--- src/rtl/mux_arb_8.sv ---
// Round-robin arbiter owning the select of an N:1 data mux, presenting the chosen word on a valid/ready channel.
// Optional `MUX_ARB_LOCK_EN adds lock_i for multi-word bursts that hold the grant across transfers.
module mux_arb_8 #(
    parameter  int N  = 8,
    parameter  int DW = 8,
    localparam int SW = $clog2(N)
) (
    input  logic            clk_i,
    input  logic            rst_ni,
    input  logic [N-1:0]    req_i,
    input  logic [N*DW-1:0] a_i,
`ifdef MUX_ARB_LOCK_EN
    input  logic [N-1:0]    lock_i,
`endif
    input  logic            ready_i,
    output logic            valid_o,
    output logic [DW-1:0]   y_o,
    output logic [SW-1:0]   s_o,
    output logic [N-1:0]    ack_o,
    output logic            busy_o
);

    typedef enum logic {ST_IDLE, ST_GRANT} state_t;

    state_t        r_state, w_state_nxt;
    logic [SW-1:0] r_sel, w_sel_nxt;
    logic [SW-1:0] r_ptr, w_ptr_nxt, w_ptr_adv;
    logic [N-1:0]  w_masked;
    logic          w_busy, w_valid, w_xfer, w_lock;
    logic [DW-1:0] w_y;
    logic [N-1:0]  w_ack;

    // First set request scanning from ptr upward, wrapping modulo N.
    function automatic logic [SW-1:0] f_arb(input logic [N-1:0] req, input logic [SW-1:0] ptr);
        logic [SW-1:0] win;
        logic [SW-1:0] k;
        logic          found;
        int unsigned   idx;
        win   = '0;
        found = 1'b0;
        for (int unsigned i = 0; i < N; i++) begin
            idx = (32'(ptr) + i) % N;
            k   = SW'(idx);
            if (!found && req[k]) begin
                win   = k;
                found = 1'b1;
            end
        end
        return win;
    endfunction

`ifdef MUX_ARB_LOCK_EN
    assign w_lock = lock_i[r_sel];
`else
    assign w_lock = 1'b0;
`endif

    assign w_busy    = (r_state == ST_GRANT);
    assign w_valid   = w_busy && req_i[r_sel];
    assign w_xfer    = w_valid && ready_i;
    assign w_ptr_adv = (r_sel == SW'(N - 1)) ? '0 : r_sel + 1'b1;

    always_comb begin
        w_y = '0;
        for (int unsigned k = 0; k < N; k++) begin
            if (SW'(k) == r_sel) w_y = a_i[k*DW +: DW];
        end
    end

    always_comb begin
        w_ack = '0;
        if (w_xfer) w_ack[r_sel] = 1'b1;
    end

    always_comb begin
        w_state_nxt     = r_state;
        w_sel_nxt       = r_sel;
        w_ptr_nxt       = r_ptr;
        w_masked        = req_i;
        w_masked[r_sel] = 1'b0;
        case (r_state)
            ST_IDLE: begin
                if (|req_i) begin
                    w_state_nxt = ST_GRANT;
                    w_sel_nxt   = f_arb(req_i, r_ptr);
                end
            end
            ST_GRANT: begin
                if (!w_valid) begin
                    w_state_nxt = ST_IDLE;
                end else if (w_xfer && !w_lock) begin
                    // Re-arbitrate in the transfer cycle so back-to-back grants need no idle cycle.
                    w_ptr_nxt = w_ptr_adv;
                    if (|w_masked) w_sel_nxt = f_arb(w_masked, w_ptr_adv);
                    else           w_state_nxt = ST_IDLE;
                end
            end
            default: w_state_nxt = ST_IDLE;
        endcase
    end

    always_ff @(posedge clk_i or negedge rst_ni) begin
        if (!rst_ni) begin
            r_state <= ST_IDLE;
            r_sel   <= '0;
            r_ptr   <= '0;
        end else begin
            r_state <= w_state_nxt;
            r_sel   <= w_sel_nxt;
            r_ptr   <= w_ptr_nxt;
        end
    end

    assign valid_o = w_valid;
    assign y_o     = w_y;
    assign s_o     = r_sel;
    assign ack_o   = w_ack;
    assign busy_o  = w_busy;

endmodule

--- config.mk ---
export PLATFORM = ihp-sg13g2
export DESIGN_NAME = mux_arb_8
export DESIGN_NICKNAME = d
export VERILOG_FILES = /design/src/rtl/mux_arb_8.sv
export SDC_FILE = /design/constraint.sdc
export NUM_CORES = 1
export LEC_CHECK = 0
export BUFFER_PORTS_ARGS = -buffer_cell sg13g2_buf_4
export CORE_UTILIZATION = 60
export CTS_BUF_LIST = sg13g2_buf_2
export DETAILED_ROUTE_END_ITERATION = 10
export GPL_TIMING_DRIVEN = 0
export PLACE_DENSITY_LB_ADDON = 0.08
export SETUP_SLACK_MARGIN = 0.02
export SLEW_MARGIN = 25
export SYNTH_ARGS = -nofsm -noshare
export SYNTH_HDL_FRONTEND = slang
export SYNTH_SLANG_ARGS = --single-unit
--- constraint.sdc ---
create_clock -name clk_i -period 4.9 [get_ports clk_i]
set_input_delay 1.47 -clock clk_i [delete_from_list [all_inputs] [get_ports clk_i]]
set_output_delay 1.47 -clock clk_i [all_outputs]
set_load 0.02 [all_outputs]
==> results of run 1 <==
worst max-delay path: cells and delay by family:
family                 cells  cell delay, ns
buffers and inverters      5            0.60
multiplexers               2            0.34
AND/OR/NAND/NOR            4            0.48
state kept, by name, summed over array words and instances (netlist names):
name    flops
r_ptr       3
s_o         3
busy_o      1
synthesized netlist by cell type (all sizes together):
library cell,count
and4,1
nand4,11
or2,6
nand3b,8
dfrbpq,7
xor2,1
nor2b,11
a21oi,22
mux2,34
o21ai,25
and2,12
nand2,19
xnor2,4
or3,1
a22oi,13
mux4,27
buf,39
a21o,9
a221oi,11
nor2,28
inv,12
nand2b,9
nand3,5
nor4,3
and3,1
nor3,6
layer usage:
layer	vias up	global-route usage (%)	wire [µm]
Metal5	-	0	30
Metal4	2	0.576	969
Metal2	1425	33.1	7300
Metal3	200	18.0	5620
Metal1	1508	-	-
power by group through the flow:
| stage | logic (µW) | clock network, µW | registers, µW |
|---|---|---|---|
| 2_1_floorplan | 1040 | 0 | 141 |
| 3_3_place_gp | 1340 | 0 | 135 |
| 3_5_place_dp | 1430 | 0 | 137 |
| 4_1_cts | 1430 | 25.1 | 136 |
| 5_1_grt | 1540 | 27.1 | 138 |
| 6_report | 1450 | 24.8 | 135 |
path summary, 6_finish.rpt:
path | start | cells past startpoint | endpoint
setup / recovery | req_i[7] | 11 | ack_o[7]
hold / removal | busy_o$_DFF_PN0_ | 4 | s_o[0]$_DFFE_PN0P_
setup reg to reg | r_ptr[1]$_DFFE_PN0P_ | 12 | s_o[1]$_DFFE_PN0P_
hold reg to reg | busy_o$_DFF_PN0_ | 4 | s_o[0]$_DFFE_PN0P_
max in group asynchronous | rst_ni | 1 | s_o[1]$_DFFE_PN0P_
min in group asynchronous | rst_ni | 1 | r_ptr[1]$_DFFE_PN0P_
layout make-up:
cell class                 instances  area share, %
timing repair buffer             122           25.1
clock buffer                       3          0.442
clock inverter                     1         0.0884
buffer                            39           7.75
multi-input combinational        267           59.9
inverter                          12           1.15
sequential                         7           5.57
kinds of logic after synthesis:
family	count (synthesis)	share of synthesized area, %
XOR/XNOR	5	1.58
flip-flops	7	7.49
AND/OR/NAND/NOR	121	24.4
multiplexers	61	36.0
AO/OA/AOI/OAI	80	18.6
buffers and inverters	51	12.0
per-stage QoR:
step,instance area [µm²],power [µW],setup WS [ns],hold WS (ns)
final,6160,1610,0.526,0.546
after global routing,6160,1710,0.396,0.585
after CTS,6160,1590,0.550,0.540
after detailed placement,6130,1560,0.560,0.521
after global placement,5900,1480,0.784,0.584
after floorplan,4580,1180,0.904,0.549
==> metrics.md, run 1 <==
| Metric | Value |
|---|---|
| Fillers | 286 |
| CTS tree | built |
| Final TNS setup | 0 ns |
| Via/cell ratio | between 6 and 7 |
| CTS Hold Buffers Added | 0 |
| Synth top area cells | mux4_1 22%, mux2_1 13%, dfrbpq_1 7.5% |
| Critical Path Source Type | primary input |
| Final setup fails | 0 |
| Placer Congestion | ~0.56 |
| Synth Register Bits | 7 |
| GRT Util Overall | 12.5% |
| Inst Count DP | around 450 |
| CORE AREA | approximately 0.0072 mm² |
| Final Hold Fails | 0 |
| Layout area overhead | 34.5% |
| Num rows | 22 |
| Reg power frac | under 10% |
| Initial antenna violation count | 0 |
| Internal Dissipation | 873 µW |
| Commonest non-fill, non-tap cell in the layout | buf_4 |
| Multi-input logic area | 0.00369 mm² |
| Yosys warns | 1 |
| Minimum clock period | between 4 and 5 ns |
| Power Density | between 200 and 300 mW/mm² |
| Vias in the first global route | slightly above 3k |
| Port bufs | slightly above 90 |
| Reg area | roughly 340 µm² |
| ANT cells | 0 |
| Post-CTS setup buffer count | 0 |
| Worst path required time | 3.43 ns |
| HP Class | reg -> reg |
| Cells after synthesis | approximately 330 |
| Worst-path fanout max | 8 |
| Commonest non-fill, non-tap cells in the layout | 95 x buf_4, 43 x buf_1, 32 x mux2_1, 28 x nor2_1, 27 x mux4_1 |
| Drt wl/cell | between 30 and 40 µm |
| Share of the synthesized area in the top cell type | 22.5% |
| CP most frequent cell | buf_4 |
| Final period utilization | between 80% and 90% |
| Clk pwr share | about 1.5% |
| Psw | approximately 740 µW |
| Number of DRC markers in iteration 0 | between 150 and 200 |
| Finished Layout Cells | approximately 450 |
| Cell chain of the critical path | buf_2 > buf_4 > buf_1 > mux4_1 > mux2_1 > and2_1 > nand2_2 > inv_1 > nand2_1 > nor2_1 > buf_4 |
| Final WL | ~14000 µm |
| Die area | approximately 0.015 mm² |
| Mean Syn Cell Area | about 14 µm² |
| CTS H-tree depth | 1 |
| Largest area contributor in the netlist | mux4_1 |
| Status | completed |
| Rel. slew slack | between 80% and 90% |
| WP data arrival | ~2.9 ns |
| Clk sinks | 7 |
| IO Count | 96 |
| Drt first pass iters | 4 |
| Max-fanout violation count | 0 |
| Fin util | a little under nine tenths |
| Distinct cells, synth | 38 |
| Seq/Total Area, Yosys | between 7 and 8% |
| Root Buffer Master | buf_2 |
| CTS resizes | 0 |
| Setup slack, reg-to-reg | between 2 and 3 ns |
| Clock Skew | approximately 0.0030 ns |
| Lkg Pwr | roughly 0.13 µW |
| Largest net degree at the start of global routing | 9 |
| Number of buffers created by CTS | 3 |
| Achievable Freq | 229 MHz |
| Hpwl dp | 12100 µm |
| Share of cells above drive strength 1 | 29.3% |
| Tap Count | 0 |
| Clock latency on the worst-skew pair | 0.15 ns |
| Max stage delay on crit path | 0.22 ns |
| Setup crit end kind | primary output |
| RSZ-0062 raised after global routing | false |
| Syn Nets | 400 |
| Total of max-cap violations | 0 |
| Mapped Area | roughly 0.0046 mm² |
| Peak VDD IR | 0.00272 V |
| Worst Tran Pin Value | ~0.29 ns |
| Buffer depth of the longest clock path | 2 |
| Via count | between 3k and 4k |
| Die Width | between 100 and 150 µm |
| Sw frac | 45.8% |
| Final-stage net count | 527 |
| DRC violations left | 0 |
| CP max-delay cell | mux4_1 |
| Die height | 122 µm |
| GRT overflow | 0 |
| Initial core utilization | 63.4% |
| Comb pwr share | 90.1% |
| Reg clk slew, reported paths | roughly 0.040 ns |
| Final ANT Viol Nets | 0 |
| Max Slew Vio Count | 0 |
| Crit path kind | in -> out |
| First-pass GRT wire length | 20800 µm |
Power figures use the tool's default switching activity.
==> run 2, diff against run 1 <==
- REMOVE_ABC_BUFFERS: not set -> 1
==> metrics.md, run 2 (synthesis gave the netlist of run 1 again) <==
| Metric | Value |
|---|---|
| IO Count | 96 (unchanged) |
| Placer Congestion | 0.565 (+1.3%) |
| Via/cell ratio | 6.82 (-1.9%) |
| Commonest non-fill, non-tap cells in the layout | 95 x buf_4, 52 x buf_1, 32 x mux2_1, 28 x nor2_1, 27 x mux4_1 |
| Number of DRC markers in iteration 0 | 244 (+25%) |
| Worst Tran Pin Value | 0.307 ns (+0.0174 ns) |
| CP max-delay cell | mux4_1 |
| Power Density | 253 mW/mm² (-3.4%) |
| Hpwl dp | 10700 µm (-12%) |
| Drt first pass iters | 5 (+1) |
| DRC violations left | 0 (unchanged) |
| Max stage delay on crit path | 0.21 ns (about the same) |
| Worst-path fanout max | 8 (unchanged) |
| Status | completed |
| CTS H-tree depth | 1 (unchanged) |
| Number of buffers created by CTS | 3 (unchanged) |
| Layout area overhead | 28.6% |
| Final TNS setup | 0 ns (unchanged) |
| Total Power | 1490 µW (-7.6%) |
| Final WL | 12500 µm (-10%) |
| Sw frac | 46.3% (+0.46 points) |
| Final Hold Fails | 0 (unchanged) |
| Share of cells above drive strength 1 | 24.9% (-4.3 points) |
| Initial core utilization | 63.4% (unchanged) |
| Die height | 122 µm (unchanged) |
| CTS resizes | 0 (unchanged) |
| Clk pwr share | 1.6% (about the same) |
| Num rows | 22 (unchanged) |
| Internal Dissipation | 801 µW (-8.3%) |
| Critical Path Source Type | primary input |
| Clk sinks | 7 (unchanged) |
| Drt wl/cell | 28.7 µm (-7.1%) |
| Via count | 2979 (-5.0%) |
| Reg clk slew, reported paths | 0.04 ns (about the same) |
| Largest net degree at the start of global routing | 9 (unchanged) |
| First-pass GRT wire length | 19000 µm (-8.8%) |
| Die Width | 122 µm (unchanged) |
| Cell chain of the critical path | buf_4 > buf_1 > buf_1 > mux4_1 > mux2_1 > and2_1 > nand2_2 > inv_1 > nand2_1 > nor2_1 > buf_4 |
| Commonest non-fill, non-tap cell in the layout | buf_4 |
| Achievable Freq | 229 MHz (+0.30%) |
| Vias in the first global route | 2843 (-6.1%) |
| Tap Count | 0 (unchanged) |
| Hold Path Cell Cnt | 1 (-3) |
| Port bufs | 95 (+4.4%) |
| WL Metal2 | 6720 µm (-8.0%) |
| DR WL Metal4 | 715 µm (-26%) |
| Reg power frac | 8.8% (+0.4 points) |
| Clock latency on the worst-skew pair | 0.14 ns (about the same) |
| RSZ-0062 raised after global routing | false |
| GRT Util Overall | 11.0% (-1.4 points) |
| Final ANT Viol Nets | 0 (unchanged) |
| Metal3 WL | 5100 µm (-9.3%) |
| CTS Hold Buffers Added | 0 (unchanged) |
| Worst path required time | 3.43 ns (about the same) |
| Clock Skew | 0.00140 ns (-0.00164 ns) |
| CTS tree | built |
| Initial antenna violation count | 0 (unchanged) |
| GRT overflow | 0 (unchanged) |
| Final setup fails | 0 (unchanged) |
| Psw | 690 µW (-6.6%) |
| Minimum clock period | 4.36 ns (-0.0130 ns) |
| Setup crit end kind | primary output |
| Final period utilization | 89.0% (-0.27 points) |
| Max-fanout violation count | 0 (unchanged) |
| Max Slew Vio Count | 0 (unchanged) |
| HP Class | reg -> reg |
| Root Buffer Master | buf_2 |
| Lkg Pwr | 0.131 µW (+4.4%) |
| Inst Count DP | 433 (-3.1%) |
| Rel. slew slack | 87.8% (-0.70 points) |
| ANT cells | 0 (unchanged) |
| Comb pwr share | 89.5% (-0.6 points) |
| Die area | 0.0150 mm² (unchanged) |
| Crit path kind | in -> out |
| CORE AREA | 0.00722 mm² (unchanged) |
| Total of max-cap violations | 0 (unchanged) |
| Post-CTS setup buffer count | 0 (unchanged) |
| Final-stage net count | 513 (-2.7%) |
| Buffer depth of the longest clock path | 2 (unchanged) |
| Reg2reg path depth | 11 (-1) |
| Finished Layout Cells | 437 (-3.1%) |
| WP data arrival | 2.89 ns (about the same) |
| Peak VDD IR | 0.00198 V (-27%) |
[run 2: cell types whose count changed in the layout (fill, tap and decap cells not counted)]
| cell | before | now |
|---|---|---|
| buf_2 | 19 | 3 |
| buf_1 | 43 | 52 |
| buf_8 | 6 | 0 |
| buf_16 | 1 | 0 |
[run 2: routing by layer]
| metal | share of wire [%] | track usage, % |
|---|---|---|
| Metal3 | 41 | 15.7 |
| Metal2 | 54 | 29.8 |
| Metal5 | 0 | 0 |
| Metal4 | 5.7 | 0.288 |
[run 2: worst max-delay path: cells and delay by family]
| family | cells | cell delay, ns |
|---|---|---|
| AND/OR/NAND/NOR | 4 | 0.53 |
| buffers and inverters | 5 | 0.57 |
| multiplexers | 2 | 0.31 |
[run 2: stage by stage]
step,instance area (µm²),setup WS [ns],hold WS [ns],util [%]
after detailed placement,5860,0.570,0.319,81.1
final,5890,0.539,0.332,81.6
after global routing,5890,0.432,0.357,81.6
after global placement,5480,0.859,0.518,75.9
after CTS,5890,0.565,0.332,81.6
after floorplan,4100,1.08,0.479,-
[run 2: final timing paths]
kind / startpoint / to / slack (ns)
max reg2reg: s_o[2]$_DFFE_PN0P_ / s_o[2]$_DFFE_PN0P_ / 2.64
min reg2reg: r_ptr[2]$_DFFE_PN0P_ / r_ptr[2]$_DFFE_PN0P_ / 0.33
min in group asynchronous: rst_ni / r_ptr[1]$_DFFE_PN0P_ / 1.53
max in group asynchronous: rst_ni / s_o[0]$_DFFE_PN0P_ / 3.35
min: r_ptr[2]$_DFFE_PN0P_ / r_ptr[2]$_DFFE_PN0P_ / 0.33
max: req_i[6] / ack_o[0] / 0.54
[run 2: cell type report]
cell class / instances / area [µm²]
Multi-Input combinational cell: 267 / 3690
Timing Repair Buffer: 147 / 1760
Fill cell: 311 / 1330
Sequential cell: 7 / 343
Inverter: 12 / 70.8
Clock buffer: 3 / 27.2
Clock inverter: 1 / 5.44
[run 2: power by group through the flow]
stage	combinational [µW]	sequential (µW)	clock, µW
global placement	1110	283	0
CTS	1320	132	24.8
finish	1330	132	24.5
floorplan	851	252	0
global route	1430	135	27.2
detailed placement	1320	133	0
